<file path="src/rtl/mem_pkg.sv">
// Shared types for the MEM stage: FSM state and access-size encodings.
// Size encodings are only used when MEM_SUBWORD_EN is defined.
package mem_pkg;

  typedef enum logic {
    IDLE = 1'b0,
    BUSY = 1'b1
  } state_e;

  localparam logic [1:0] SZ_BYTE = 2'b00;
  localparam logic [1:0] SZ_HALF = 2'b01;
  localparam logic [1:0] SZ_WORD = 2'b10;

endpackage

</file>
<file path="src/rtl/mem_load_align.sv">
// Load lane extraction: selects the byte/half addressed by addr_lo_i and
// sign- or zero-extends it. Instantiated by mem_wb_stage under MEM_SUBWORD_EN.
module mem_load_align
  import mem_pkg::*;
#(
  parameter int DW = 32
) (
  input  logic [DW-1:0] rdata_i,
  input  logic [1:0]    addr_lo_i,
  input  logic [1:0]    size_i,
  input  logic          unsigned_i,
  output logic [DW-1:0] data_o
);

  logic [7:0]  byte_lane;
  logic [15:0] half_lane;

  // Halves ignore addr[0]: misaligned halves truncate to the aligned lane.
  assign byte_lane = rdata_i[{addr_lo_i, 3'b000} +: 8];
  assign half_lane = rdata_i[{addr_lo_i[1], 4'b0000} +: 16];

  always_comb begin
    data_o = rdata_i;
    case (size_i)
      SZ_BYTE: data_o = unsigned_i ? {{(DW-8){1'b0}}, byte_lane}
                                   : {{(DW-8){byte_lane[7]}}, byte_lane};
      SZ_HALF: data_o = unsigned_i ? {{(DW-16){1'b0}}, half_lane}
                                   : {{(DW-16){half_lane[15]}}, half_lane};
      default: data_o = rdata_i;
    endcase
  end

endmodule

</file>
<file path="src/rtl/mem_wb_stage.sv">
// MIPS MEM stage: data-memory valid/ack access, upstream stall, MEM/WB latch.
// Define MEM_SUBWORD_EN to honour size_i/unsigned_i (byte/half accesses).
module mem_wb_stage
  import mem_pkg::*;
#(
  parameter int DW = 32,
  parameter int RW = 5
) (
  input  logic          clk_i,
  input  logic          rst_i,
  input  logic          valid_i,
  input  logic [DW-1:0] alu_result_i,
  input  logic [DW-1:0] rt_data_i,
  input  logic          memread_i,
  input  logic          memwrite_i,
  input  logic          memtoreg_i,
  input  logic          regwrite_i,
  input  logic [RW-1:0] write_reg_i,
  input  logic [1:0]    size_i,
  input  logic          unsigned_i,
  output logic          stall_o,
  output logic          dmem_req_o,
  output logic          dmem_we_o,
  output logic [DW-1:0] dmem_addr_o,
  output logic [DW-1:0] dmem_wdata_o,
  output logic [3:0]    dmem_be_o,
  input  logic          dmem_ack_i,
  input  logic [DW-1:0] dmem_rdata_i,
  output logic          valid_o,
  output logic          memtoreg_o,
  output logic          regwrite_o,
  output logic [DW-1:0] alu_result_o,
  output logic [DW-1:0] data_mem_o,
  output logic [RW-1:0] write_reg_o
);

  state_e state_q, state_d;

  // Request latch, captured when a memory op is accepted in IDLE.
  logic [DW-1:0] addr_q, wdata_q;
  logic [3:0]    be_q;
  logic          we_q, rd_q, mtr_l_q, rw_l_q;
  logic [RW-1:0] wr_l_q;

  // MEM/WB latch.
  logic          valid_q, mtr_q, rw_q;
  logic          valid_d, mtr_d, rw_d;
  logic [DW-1:0] alu_q, dmem_q, alu_d, dmem_d;
  logic [RW-1:0] wr_q, wr_d;

  logic          is_mem, accept, done;
  logic [3:0]    st_be;
  logic [DW-1:0] st_wdata, load_data;

  assign is_mem = valid_i & (memread_i | memwrite_i);
  assign accept = (state_q == IDLE) & is_mem;
  assign done   = (state_q == BUSY) & dmem_ack_i;

`ifdef MEM_SUBWORD_EN
  logic [1:0] size_q;
  logic       uns_q;

  always_comb begin
    st_be    = 4'b1111;
    st_wdata = rt_data_i;
    case (size_i)
      SZ_BYTE: begin
        st_be    = 4'b0001 << alu_result_i[1:0];
        st_wdata = {4{rt_data_i[7:0]}};
      end
      SZ_HALF: begin
        st_be    = alu_result_i[1] ? 4'b1100 : 4'b0011;
        st_wdata = {2{rt_data_i[15:0]}};
      end
      default: ;
    endcase
  end

  always_ff @(posedge clk_i or negedge rst_i) begin
    if (!rst_i) begin
      size_q <= SZ_WORD;
      uns_q  <= 1'b0;
    end else if (accept) begin
      size_q <= size_i;
      uns_q  <= unsigned_i;
    end
  end

  mem_load_align #(.DW(DW)) u_load_align (
    .rdata_i    (dmem_rdata_i),
    .addr_lo_i  (addr_q[1:0]),
    .size_i     (size_q),
    .unsigned_i (uns_q),
    .data_o     (load_data)
  );
`else
  logic unused_subword;

  assign unused_subword = ^{size_i, unsigned_i};
  assign st_be          = 4'b1111;
  assign st_wdata       = rt_data_i;
  assign load_data      = dmem_rdata_i;
`endif

  // NOTE: every combinational output gets a default first so no path infers a latch.
  always_comb begin
    state_d = state_q;
    case (state_q)
      IDLE:    if (is_mem) state_d = BUSY;
      BUSY:    if (dmem_ack_i) state_d = IDLE;
      default: state_d = IDLE;
    endcase
  end

  // NOTE: sequential state uses non-blocking assignments so all flops update together.
  always_ff @(posedge clk_i or negedge rst_i) begin
    if (!rst_i) state_q <= IDLE;
    else        state_q <= state_d;
  end

  // Gated by rst_i so the stall drops the instant reset asserts.
  assign stall_o = rst_i & ((state_q == IDLE && is_mem) ||
                            (state_q == BUSY && !dmem_ack_i));

  always_ff @(posedge clk_i or negedge rst_i) begin
    if (!rst_i) begin
      addr_q  <= '0;
      wdata_q <= '0;
      be_q    <= '0;
      we_q    <= 1'b0;
      rd_q    <= 1'b0;
      mtr_l_q <= 1'b0;
      rw_l_q  <= 1'b0;
      wr_l_q  <= '0;
    end else if (accept) begin
      addr_q  <= alu_result_i;
      wdata_q <= st_wdata;
      be_q    <= st_be;
      we_q    <= memwrite_i;
      rd_q    <= memread_i & ~memwrite_i;
      mtr_l_q <= memtoreg_i;
      rw_l_q  <= regwrite_i;
      wr_l_q  <= write_reg_i;
    end
  end

  assign dmem_req_o   = (state_q == BUSY);
  assign dmem_we_o    = (state_q == BUSY) & we_q;
  assign dmem_addr_o  = addr_q;
  assign dmem_wdata_o = wdata_q;
  assign dmem_be_o    = be_q;

  always_comb begin
    valid_d = 1'b0;
    mtr_d   = 1'b0;
    rw_d    = 1'b0;
    alu_d   = alu_q;
    dmem_d  = dmem_q;
    wr_d    = wr_q;
    if (done) begin
      valid_d = 1'b1;
      mtr_d   = mtr_l_q;
      rw_d    = rw_l_q;
      alu_d   = addr_q;
      dmem_d  = rd_q ? load_data : '0;
      wr_d    = wr_l_q;
    end else if (state_q == IDLE && valid_i && !is_mem) begin
      valid_d = 1'b1;
      mtr_d   = memtoreg_i;
      rw_d    = regwrite_i;
      alu_d   = alu_result_i;
      dmem_d  = '0;
      wr_d    = write_reg_i;
    end
  end

  always_ff @(posedge clk_i or negedge rst_i) begin
    if (!rst_i) begin
      valid_q <= 1'b0;
      mtr_q   <= 1'b0;
      rw_q    <= 1'b0;
      alu_q   <= '0;
      dmem_q  <= '0;
      wr_q    <= '0;
    end else begin
      valid_q <= valid_d;
      mtr_q   <= mtr_d;
      rw_q    <= rw_d;
      alu_q   <= alu_d;
      dmem_q  <= dmem_d;
      wr_q    <= wr_d;
    end
  end

  assign valid_o      = valid_q;
  assign memtoreg_o   = mtr_q;
  assign regwrite_o   = rw_q & valid_q;
  assign alu_result_o = alu_q;
  assign data_mem_o   = dmem_q;
  assign write_reg_o  = wr_q;

endmodule

</file>
<file path="config.mk">
export PLATFORM = asap7
export DESIGN_NAME = mem_wb_stage
export DESIGN_NICKNAME = d
export VERILOG_FILES = /design/src/rtl/mem_pkg.sv /design/src/rtl/mem_load_align.sv /design/src/rtl/mem_wb_stage.sv
export SDC_FILE = /design/constraint.sdc
export NUM_CORES = 1
export LEC_CHECK = 0
export ABC_AREA = 1
export BUFFER_PORTS_ARGS = -buffer_cell BUFx2_ASAP7_75t_R
export CAP_MARGIN = 10
export CORE_MARGIN = 1
export CORE_UTILIZATION = 54
export CORNER = WC
export DETAILED_ROUTE_END_ITERATION = 7
export GPL_TIMING_DRIVEN = 0
export PLACE_DENSITY = 0.88
export SETUP_SLACK_MARGIN = 15.0
export SLEW_MARGIN = 15
export SYNTH_ARGS = -nofsm -noshare
export SYNTH_HDL_FRONTEND = slang
export SYNTH_SLANG_ARGS = --single-unit
export TNS_END_PERCENT = 20
</file>
<file path="constraint.sdc">
# times in ps, capacitances in fF
create_clock -name clk_i -period 742 [get_ports clk_i]
set_input_delay 111.3 -clock clk_i [delete_from_list [all_inputs] [get_ports clk_i]]
set_output_delay 111.3 -clock clk_i [all_outputs]
set_load 1 [all_outputs]
</file>
[Yosys cells after proc, flatten, opt, wreduce, memory -nomap -nowiden]
Cells that the tools add are included.
Operators by class
  muxes and demuxes: 16
  bitwise operators: 10
  reduce and logical (&&, ||, !) cells: 8
Operators with widths (count)
  32-bit two-way mux: 5
  5-bit two-way mux: 2
  1-bit two-way mux: 8
  1-bit AND: 7
  1-bit logical AND: 4
  1-bit zero test: 2
  1-bit NOT: 2
  1-bit case mux with 2 select lines: 1
  2-bit nonzero test: 1
  1-bit logical OR: 1
  1-bit OR: 1
Storage, ports and cells
  bits in registers: 147
  input bits: 112
  word-level logic and storage cells: 49

[Logic depth before layout (Yosys ltp)]
Gate-level depths: netlist of run 1.
  word-level depth: 6
  gate-level depth with buffers: 8
  depth with buffers taken out: 5

[Least setup slack after synthesis of run 1]
Ideal clock, no wire load.
  path kind: register -> output
  start point: register state_q, in the netlist dmem_req_o
  end point: output stall_o
  arrival: 292.6 ps
  required time: 630.7 ps
  slack: 338.1 ps
  stages on the path, launching flop included: 8
  path buffers: 2
  path through: DFFASRHQNx1 BUFx6f NAND2x2 NOR2x2 BUFx3 INVx1 NAND2x1 AND2x2
On the way
  word-level cells in the longest chain between the ends: 4
  elaborated cells between the ends (all ways): 5
Ends and longest elaborated chain
  from (decl): line mem_wb_stage.sv:37  | state_e state_q, state_d;
  from (signal assigned): line mem_wb_stage.sv:118  | else state_q <= state_d;
  1-bit NOT: line mem_wb_stage.sv:122  | assign stall_o = rst_i & ((state_q == IDLE && is_mem) ||
  1-bit logical AND: line mem_wb_stage.sv:122
  1-bit logical OR (*): line mem_wb_stage.sv:122
  1-bit AND (*): line mem_wb_stage.sv:122
  to (decl): line mem_wb_stage.sv:21  | output logic stall_o,
Every way passes the cells marked *; elsewhere a longest branch is shown, timed or not.

[Worst setup path in the final report of run 1]
Same ends and word-level chain as after synthesis.

==> results of run 1 <==
[registers in the layout (all words and copies together) (netlist names)]
| signal | flops |
|---|---|
| rw_l_q | 1 |
| rw_q | 1 |
| dmem_be_o | 1 |
| data_mem_o | 32 |
| wr_l_q | 5 |
| memtoreg_o | 1 |
| alu_result_o | 32 |
| valid_o | 1 |
| write_reg_o | 5 |
| dmem_req_o | 1 |
| dmem_addr_o | 32 |
| dmem_wdata_o | 32 |
| mtr_l_q | 1 |
| we_q | 1 |
| rd_q | 1 |
[power by group through the flow]
stage	Sequential (mW)	Clock (mW)	Combinational, mW
detailed placement	0.246	0	0.202
finish	0.243	0.172	0.202
floorplan	0.242	0	0.128
CTS	0.243	0.172	0.203
global placement	0.245	0	0.198
global route	0.245	0.178	0.213
[placed cells by master, fill, tap and decap left out]
| cell | count |
|---|---|
| BUFx2 | 287 |
| INVx1 | 174 |
| DFFASRHQNx1 | 147 |
| TIEHIx1 | 147 |
| NAND2x1 | 116 |
| OAI21x1 | 76 |
| NOR2x1 | 74 |
| AO21x1 | 72 |
| OAI22x1 | 34 |
| BUFx10 | 20 |
| BUFx6f | 5 |
| BUFx3 | 5 |
| INVx4 | 3 |
| INVx5 | 3 |
| INVx3 | 3 |
| NAND2x2 | 2 |
| NOR2x2 | 2 |
| BUFx24 | 2 |
| AND2x2 | 1 |
| INVx2 | 1 |
| AOI21x1 | 1 |
| BUFx4f | 1 |
| AND3x1 | 1 |
| OA21x2 | 1 |
| BUFx4 | 1 |
| INVx6 | 1 |
| BUFx8 | 1 |
[cell type report]
class,instances,area share
clock inverter,9,0.00588
sequential,147,0.401
tie,147,0.0463
clock buffer,23,0.0312
multi-input combinational,380,0.272
buffer,45,0.0271
tap,102,0.0214
inverter,176,0.0559
timing repair buffer,254,0.139
[stage by stage]
stage	setup slack (ps)	utilization	power [mW]	hold WS, ps
floorplan	338	-	0.370	80.3
global placement	-69.2	0.694	0.443	82.4
finish	152	0.727	0.616	12.9
detailed placement	260	0.699	0.447	82.5
CTS	150	0.727	0.618	10.4
global route	136	0.727	0.637	7.59
[worst max-delay path by stage]
stage                from       to  cells after the start
2_1_floorplan  dmem_req_o  stall_o                      7
3_3_place_gp        rst_i  stall_o                      3
3_5_place_dp   memwrite_i  stall_o                      8
4_1_cts        dmem_req_o  stall_o                      8
5_1_grt        dmem_req_o  stall_o                      8
6_report       dmem_req_o  stall_o                      8
[logic make-up (layout without fill, tap and decap cells)]
logic type,count (synthesis),after routing
AND/OR/NAND/NOR,196,196
flip-flops,147,147
AO/OA/AOI/OAI,184,184
buffers and inverters,221,507
other,1,147
[routing by layer]
layer	vias up	global-route usage	wire, um
M7	-	0	0
M6	0	0	0
M5	2	0.0473	179
M4	185	0.0472	325
M3	584	0.224	1110
M2	4141	0.248	749
M1	2946	-	-
[critical path: cells and delay by family (launching register included)]
kind,cells,cell delay [ps]
flops,1,92
simple gates,4,116
buf+inv,4,146
==> results.yml, run 1 <==
yosys:
  synth.avg_cell_area_sq_um: 0.140
  syn_area_sq_um: 105
  synthTopCellsByCount: "INVx1 (174), DFFASRHQNx1 (147), NAND2x1 (116)"
  yosysWarnings: 1
  async_flop_share: 1.00
  synth.most_common_cell: "INVx1"
  synthAdderAreaFrac: 0
  synth.largest_area_cell: "DFFASRHQNx1"
  synth_cell_types: 20
  ys_seq_area_frac: 0.531
  yosys.area.top_type_share: 0.531
  synthTopCellsByArea: "DFFASRHQNx1 (53%), NAND2x1 (9.7%), OAI21x1 (8.4%)"
  synthXorXnorAreaFrac: 0
  synth_comb_area_leader: "compound AO/OA/AOI/OAI gates"
  postSynthRegisterBits: 147
  synth_compound_area_frac: 0.194
  synthSimpleGateAreaFrac: 0.166
  ys_dominant_reg_cell: "DFFASRHQNx1"
  syn_inst: 749
hold_path:
  whs_endpoint: "data_mem_o[24]"
  holdPathStages: 3
  hold_path.class: "primary input to register"
  worstHoldStart: "dmem_rdata_i[24]"
sta:
  finalSetupTns_ps: 0
  fmax_mhz: 1700
  fin_crit_sh: 0.795
  slew_headroom: 0.630
  finalSetupViolations: 0
  rsz0062_at_grt: "no"
  fin_crit_ps: 590
  hold_viol: 0
  drv_slew: 0
  skew_ps: 7.46
  tightest_slew_ps: 118
cells_and_area:
  fin_area_sq_um: 139
  antennaDiodeCount: 0
  multi_input_comb_area_sq_um: 37.7
  instances_no_fill: 1283
  ff_latch_area_sq_um: 55.7
  fillers: 987
  final_layout_size_suffix_gt1_frac: 0.287
  num-nets-final: 1280
  area_growth_pct: 32.2
setup_path:
  r2r-end: "alu_result_o[28]"
  reg2reg_setup_slack_ps: 365
  cp-start-kind: "register"
  arrival_ps: 478
  crit_required_ps: 631
  worst_setup_path_end_kind: "primary output"
  cp_slowest_cell: "DFFASRHQNx1"
  worstPathMaxFanout: 10
  worstSetupPathType: "register to primary output"
  reg2reg_depth: 8
  cp_cell_sequence: "BUFx6f -> NAND2x2 -> NOR2x2 -> BUFx3 -> INVx1 -> NAND2x1 -> AND2x2 -> BUFx2"
  cpPeakStageDelay_ps: 92
  rr_startpoint: "dmem_req_o"
place:
  numPortBuffers: 251
  hpwl_mm: 1.84
  globalplace.congestion: 0.556
  dp.cells: 1250
  placed_area_sq_um: 134
detailed_routing:
  ant_nets: 0
  drc: 0
  wl_per_cell_um: 1.85
  drt_pre_antenna_iters: 4
  drt_iter0_drc: 167
  via_per_inst: 6.12
  routed_wl_mm: 2.37
  vias: 7858
flow_run:
  drv_cap: 0
clock_network:
  cts_max_level: 4
  cts_max_path_buffers: 2
  clockRootBuffer: "BUFx4"
  clkTransAtPathRegs_ps: 24
  numCtsBuffers: 17
  ctsResizeCount: 0
  numClockSinks: 147
  cts_tree: "built"
  postCtsHoldBufs: 1
  clock_latency_ps: 122
  postCtsSetupRepairBufs: 0
floorplan:
  start_util: 0.549
  coreArea_sq_um: 191
  die_y_um: 15.9
  rows: 51
  fp.dieW_um: 15.9
  dieArea_sq_um: 254
  ios: 255
global_route:
  grt_max_degree: 54
  gr-total-overflow: 0
  grt_pass1_vias: 7568
  grt_usage: 0.114
  grt_pass1_wl_mm: 3.68
power:
  clockPowerShare: 0.279
  switching_power_uw: 209
  power_frac_seq: 0.394
  p_per_area_mw_per_mm2: 4440
  vdd_drop_max_uv: 1780
  p_leak_nw: 1260
  p_sw_frac: 0.339
  comb_power_share: 0.328
  intPower_uw: 406
run_status:
  status: "finished clean"
Note: power is estimated with default switching activity, not from simulation.
==> run 2, diff against run 1 <==
--- a/config.mk
+++ b/config.mk
@@ -5,15 +5,15 @@
 export SDC_FILE = /design/constraint.sdc
 export NUM_CORES = 1
 export LEC_CHECK = 0
-export ABC_AREA = 1
+export ABC_AREA = 0
 export BUFFER_PORTS_ARGS = -buffer_cell BUFx2_ASAP7_75t_R
 export CAP_MARGIN = 10
 export CORE_MARGIN = 1
-export CORE_UTILIZATION = 54
+export CORE_UTILIZATION = 53
 export CORNER = WC
 export DETAILED_ROUTE_END_ITERATION = 7
 export GPL_TIMING_DRIVEN = 0
-export PLACE_DENSITY = 0.88
+export PLACE_DENSITY = 0.86
 export SETUP_SLACK_MARGIN = 15.0
 export SLEW_MARGIN = 15
 export SYNTH_ARGS = -nofsm -noshare
==> constraint.sdc (replaced) <==
# times in ps, capacitances in fF
create_clock -name clk_i -period 550 [get_ports clk_i]
set_input_delay 82.5 -clock clk_i [delete_from_list [all_inputs] [get_ports clk_i]]
set_output_delay 82.5 -clock clk_i [all_outputs]
set_load 1 [all_outputs]
==> run 2 against run 1 <==
  * Register-to-register slack lost 270 ps
  * Clock power grew 33%
  * Cell area grew 3.2%
  * First-iteration DRC count grew 37%
  * Synthesized cell count shrank 2.3%
  * Combinational power grew 49%
  * Sequential share of layout area shrank 1.2 points
  * Critical path type unchanged
  * Largest cell class unchanged
  * Largest power group unchanged
==> results.yml, run 2 <==
yosys:
  ys_seq_area_frac: 0.515
  synth.avg_cell_area_sq_um: 0.148
  synth.most_common_cell: "INVx1"
  yosysWarnings: 1
  synthTopCellsByCount: "INVx1 (148), DFFASRHQNx1 (147), BUFx2 (79)"
  synthTopCellsByArea: "DFFASRHQNx1 (51%), OA31x2 (7.5%), INVx1 (6.0%)"
  syn_area_sq_um: 108
  async_flop_share: 1.00
  yosys.area.top_type_share: 0.515
  syn_inst: 732
  synth_cell_types: 20
  synth.largest_area_cell: "DFFASRHQNx1"
  ys_dominant_reg_cell: "DFFASRHQNx1"
  postSynthRegisterBits: 147
place:
  globalplace.congestion: 0.583
  hpwl_mm: 1.96
  numPortBuffers: 251
  pre_cts_slack_ps: 123
sta:
  finalSetupViolations: 0
  fin_crit_ps: 531
  hold_viol: 0
  skew_ps: 8.40
  fin_ws_ps: 19.5
  fmax_mhz: 1880
  drv_slew: 0
  hold_ws_ps: 10.7
  rsz0062_at_grt: "yes"
  fin_crit_sh: 0.965
  slew_headroom: 0.554
  tightest_slew_ps: 143
cells_and_area:
  final_layout_size_suffix_gt1_frac: 0.462
  layout_commonest_cell: "BUFx2"
  antennaDiodeCount: 0
  num-nets-final: 1269
  final_cell_mix: "BUFx2 (333), INVx1 (148), DFFASRHQNx1 (147), TIEHIx1 (147), AND2x2 (73)"
  area_growth_pct: 32.4
clock_network:
  cts_max_path_buffers: 2
  clockRootBuffer: "BUFx4"
  cts_max_level: 4
  clock_latency_ps: 124
  numClockSinks: 147
  clkTransAtPathRegs_ps: 26
  numCtsBuffers: 17
  cts_tree: "built"
power:
  p_leak_nw: 1390
  vdd_drop_max_uv: 1790
  p_per_area_mw_per_mm2: 5850
detailed_routing:
  drt_iter0_drc: 229
  wl_per_cell_um: 2.00
  vias: 8379
  routed_wl_mm: 2.55
  drc: 0
  via_per_inst: 6.58
  drt_pre_antenna_iters: 4
  ant_nets: 0
floorplan:
  start_util: 0.541
  die_y_um: 16.3
  coreArea_sq_um: 200
  dieArea_sq_um: 265
  ios: 255
  rows: 52
  fp.dieW_um: 16.3
setup_path:
  cp_slowest_cell: "DFFASRHQNx1"
  crit_start: "dmem_req_o"
  worstSetupPathType: "register to primary output"
  arrival_ps: 448
  crit_required_ps: 468
  cp-start-kind: "register"
  cp_num_buf_inv: 2
  worst_setup_path_end_kind: "primary output"
  rr_startpoint: "dmem_req_o"
  cp_cell_sequence: "OA211x2 -> BUFx6f -> AO21x1 -> AND2x2 -> BUFx2"
  cpPeakStageDelay_ps: 107
  critPathTopFamily: "compound AO/OA/AOI/OAI gates"
  worstPathMaxFanout: 10
global_route:
  grt_usage: 0.117
  grt_pass1_vias: 7918
  grt_max_degree: 61
  grt_pass1_wl_mm: 3.92
  gr-total-overflow: 0
hold_path:
  hold_path.class: "primary input to register"
  worstHoldStart: "rt_data_i[27]"
flow_run:
  drv_cap: 0
run_status:
  status: "finished clean"
run 2: cell count changes in the layout (fill, tap and decap cells not counted), moves of 11 or more:
| cell | before | now |
|---|---|---|
| NOR2x1 | 74 | 3 |
| BUFx2 | 287 | 333 |
| INVx1 | 174 | 148 |
| OAI21x1 | 76 | 0 |
| NAND2x1 | 116 | 1 |
| OAI22x1 | 34 | 0 |
| BUFx3 | 5 | 16 |
| AO32x1 | 0 | 35 |
| AND3x1 | 1 | 37 |
| AO221x1 | 0 | 37 |
| OA31x2 | 0 | 37 |
| AND2x2 | 1 | 73 |
| OA21x2 | 1 | 37 |
run 2: what timing repair did:
item	CTS	global route
setup endpoints to repair	1	1
pin swaps	1	1
hold endpoints to repair	44	1
hold buffers	4	1
setup buffers	2	1
run 2: metal layers:
metal | routed length [um] | up-vias | global-route usage | share of wire
M2 | 790 | 4339 | 0.241 | 0.31
M5 | 188 | 0 | 0.0548 | 0.074
M6 | 0 | 0 | 0 | 0
M4 | 383 | 190 | 0.0543 | 0.15
M7 | 0 | - | 0 | 0
M3 | 1190 | 746 | 0.228 | 0.47
M1 | - | 3104 | - | -
run 2: logic make-up (layout without fill, tap and decap cells):
| family | after synthesis | count (layout) | share of synthesized area |
|---|---|---|---|
| buffers and inverters | 247 | 539 | 0.131 |
| other | 1 | 147 | 0.000404 |
| AOI/OAI and AO/OA | 221 | 221 | 0.259 |
| and+or+nand+nor | 116 | 116 | 0.0943 |
| DFF | 147 | 147 | 0.515 |
run 2: area by class of cell:
class                           instances  area [sq um]
Tie cell                              147          6.43
Clock inverter                         14          2.11
Sequential cell                       147          55.7
Fill cell                            1024          56.9
Inverter                              149          6.53
Buffer                                 97          7.65
Tap cell                              104          3.03
Multi-Input combinational cell        337          38.3
Timing Repair Buffer                  261          19.9
Clock buffer                           18          3.57
run 2: through the flow:
stage | utilization | setup TNS (ps) | total power [mW] | cell area [sq um] | cells
after floorplan | - | 0 | 0.506 | 115 | 878
after global placement | 0.679 | -205 | 0.608 | 136 | 1233
after detailed placement | 0.684 | 0 | 0.613 | 137 | 1235
after CTS | 0.715 | 0 | 0.841 | 143 | 1272
after global routing | 0.716 | 0 | 0.867 | 143 | 1274
final | 0.716 | 0 | 0.838 | 143 | 1274
run 2: worst paths after layout:
kind | cells after the start | slack [ps] | endpoint
hold reg to reg | 1 | 95 | rd_q
min in group asynchronous | 3 | 11 | dmem_addr_o[7]
hold / removal | 3 | 11 | dmem_wdata_o[27]
setup / recovery | 5 | 19 | stall_o
max in group asynchronous | 3 | 476 | dmem_addr_o[20]
setup reg to reg | 6 | 94 | alu_result_o[13]
run 2: where the power goes:
group / internal, mW / switching [mW]
logic: 0.157 / 0.143
registers: 0.292 / 0.0171
clock network: 0.119 / 0.109
total: 0.568 / 0.269
run 2: worst min-delay path, cell delays in order:
cell and delay [ps]:
BUFx2 23, AND2x2 28, AO21x1 26
==> run 3, diff against run 2 <==
--- a/config.mk
+++ b/config.mk
@@ -6,14 +6,14 @@
 export NUM_CORES = 1
 export LEC_CHECK = 0
 export ABC_AREA = 0
-export BUFFER_PORTS_ARGS = -buffer_cell BUFx2_ASAP7_75t_R
 export CAP_MARGIN = 10
 export CORE_MARGIN = 1
-export CORE_UTILIZATION = 53
+export CORE_UTILIZATION = 54
 export CORNER = WC
 export DETAILED_ROUTE_END_ITERATION = 7
+export DONT_BUFFER_PORTS = 1
 export GPL_TIMING_DRIVEN = 0
-export PLACE_DENSITY = 0.86
+export PLACE_DENSITY = 0.76
 export SETUP_SLACK_MARGIN = 15.0
 export SLEW_MARGIN = 15
 export SYNTH_ARGS = -nofsm -noshare
==> run 3 against run 2 <==
  * Sequential power about the same
  * Utilization decreased by 4.7 points
  * Sequential cell count unchanged
  * Largest power group unchanged
==> results.yml, run 3 (synthesized netlist as in run 2, its figures left out) <==
setup_path:
  cp_cell_sequence: "OA211x2 -> BUFx3 -> AO21x1 -> AND2x2"
  cp_slowest_cell: "DFFASRHQNx1"
  reg2reg_setup_slack_ps: 119
  cp-start-kind: "register"
  worstSetupPathType: "register to primary output"
  crit_required_ps: 468
  worst_setup_path_end_kind: "primary output"
  crit_start: "dmem_req_o"
  cpPeakStageDelay_ps: 110
  r2r-end: "data_mem_o[29]"
  arrival_ps: 430
  reg2reg_depth: 6
  worstPathMaxFanout: 10
  rr_startpoint: "dmem_req_o"
hold_path:
  worstHoldStart: "rt_data_i[10]"
  hold_path.class: "primary input to register"
  holdPathStages: 3
  whs_endpoint: "dmem_wdata_o[10]"
clock_network:
  clock_latency_ps: 123
  cts_max_path_buffers: 2
  clkTransAtPathRegs_ps: 23
  clockRootBuffer: "BUFx4"
  numClockSinks: 147
  cts_max_level: 4
  cts_tree: "built"
  numCtsBuffers: 17
sta:
  rsz0062_at_grt: "no"
  skew_ps: 7.86
  fin_crit_ps: 513
  finalSetupViolations: 0
  hold_viol: 0
  drv_slew: 0
  fin_crit_sh: 0.933
  fmax_mhz: 1950
  slew_headroom: 0.570
  fin_ws_ps: 37.1
  tightest_slew_ps: 137
  finalSetupTns_ps: 0
  hold_ws_ps: 12.2
cells_and_area:
  antennaDiodeCount: 0
  final_cell_mix: "BUFx2 (196), INVx1 (148), DFFASRHQNx1 (147), TIEHIx1 (147), AND2x2 (73)"
  final_layout_size_suffix_gt1_frac: 0.388
  fillers: 993
  multi_input_comb_area_sq_um: 38.3
  area_growth_pct: 22.3
  num-nets-final: 1128
  ff_latch_area_sq_um: 55.7
  layout_commonest_cell: "BUFx2"
detailed_routing:
  ant_nets: 0
  drc: 0
  routed_wl_mm: 2.53
  drt_pre_antenna_iters: 4
  m4WireLength_um: 405
  topRoutingLayerUsed: "M5"
  via_per_inst: 6.99
  drt_iter0_drc: 231
  wl_per_cell_um: 2.24
  vias: 7912
  wl_m2_um: 803
  m3_wirelength_mm: 1.19
floorplan:
  rows: 52
  die_y_um: 16.2
  dieArea_sq_um: 261
  coreArea_sq_um: 198
  fp.dieW_um: 16.2
  start_util: 0.547
  ios: 255
run_status:
  status: "finished clean"
global_route:
  grt_max_degree: 148
  gr-total-overflow: 0
  grt_pass1_wl_mm: 3.82
  grt_pass1_vias: 7275
  grt_usage: 0.116
place:
  pre_cts_slack_ps: 143
  numPortBuffers: 0
  hpwl_mm: 1.76
  globalplace.congestion: 0.563
flow_run:
  drv_cap: 0
power:
  p_leak_nw: 1220
  p_per_area_mw_per_mm2: 5900
  vdd_drop_max_uv: 2270
-- run 3: changes by cell type in the layout (fill, tap and decap cells not counted), sizes merged --
cell / delta
CKINVDC: -3
BUF: -135
INV: -4
-- run 3: report_power, final --
part	internal (mW)	total [mW]	switching (mW)
combinational	0.114	0.245	0.130
sequential	0.292	0.309	0.0172
clock	0.132	0.226	0.0940
-- run 3: area by class of cell --
class	count	area share
inverter	149	0.0493
clock inverter	7	0.00430
sequential	147	0.421
multi-input combinational	337	0.289
tie	147	0.0486
timing repair buffer	119	0.0737
tap	104	0.0229
clock buffer	24	0.0334
buffer	98	0.0578
-- run 3: critical path: cells and delay by family (launching register included) --
kind	cells	cell delay (ps)
AO/OA/AOI/OAI	2	117
buffers and inverters	1	46
flip-flops	1	110
AND/OR/NAND/NOR	1	34
-- run 3: worst max path at each step --
stage / endpoint / slack, ps
floorplan: stall_o / 170
finish: stall_o / 37
global route: stall_o / 18
global placement: alu_result_o[20] / 148
detailed placement: dmem_addr_o[17] / 143
CTS: stall_o / 32
-- run 3: metrics by stage --
step	instance area [sq um]	power [mW]	instances	util
floorplan	115	0.506	878	-
global placement	118	0.535	982	0.594
detailed placement	118	0.538	982	0.594
CTS	131	0.780	1124	0.661
global route	132	0.807	1132	0.669
finish	132	0.781	1132	0.669
-- run 3: repair_timing --
action | in CTS | in global routing
setup endpoints to repair | 1 | 1
hold buffers | 109 | 3
hold endpoints to repair | 291 | 53
setup buffers | 2 | 2
-- run 3: layer usage --
metal / track usage / up-vias
M3: 0.229 / 704
M2: 0.251 / 4227
M4: 0.0604 / 160
M6: 0 / 0
M5: 0.0337 / 0
M7: 0 / -
M1: - / 2821
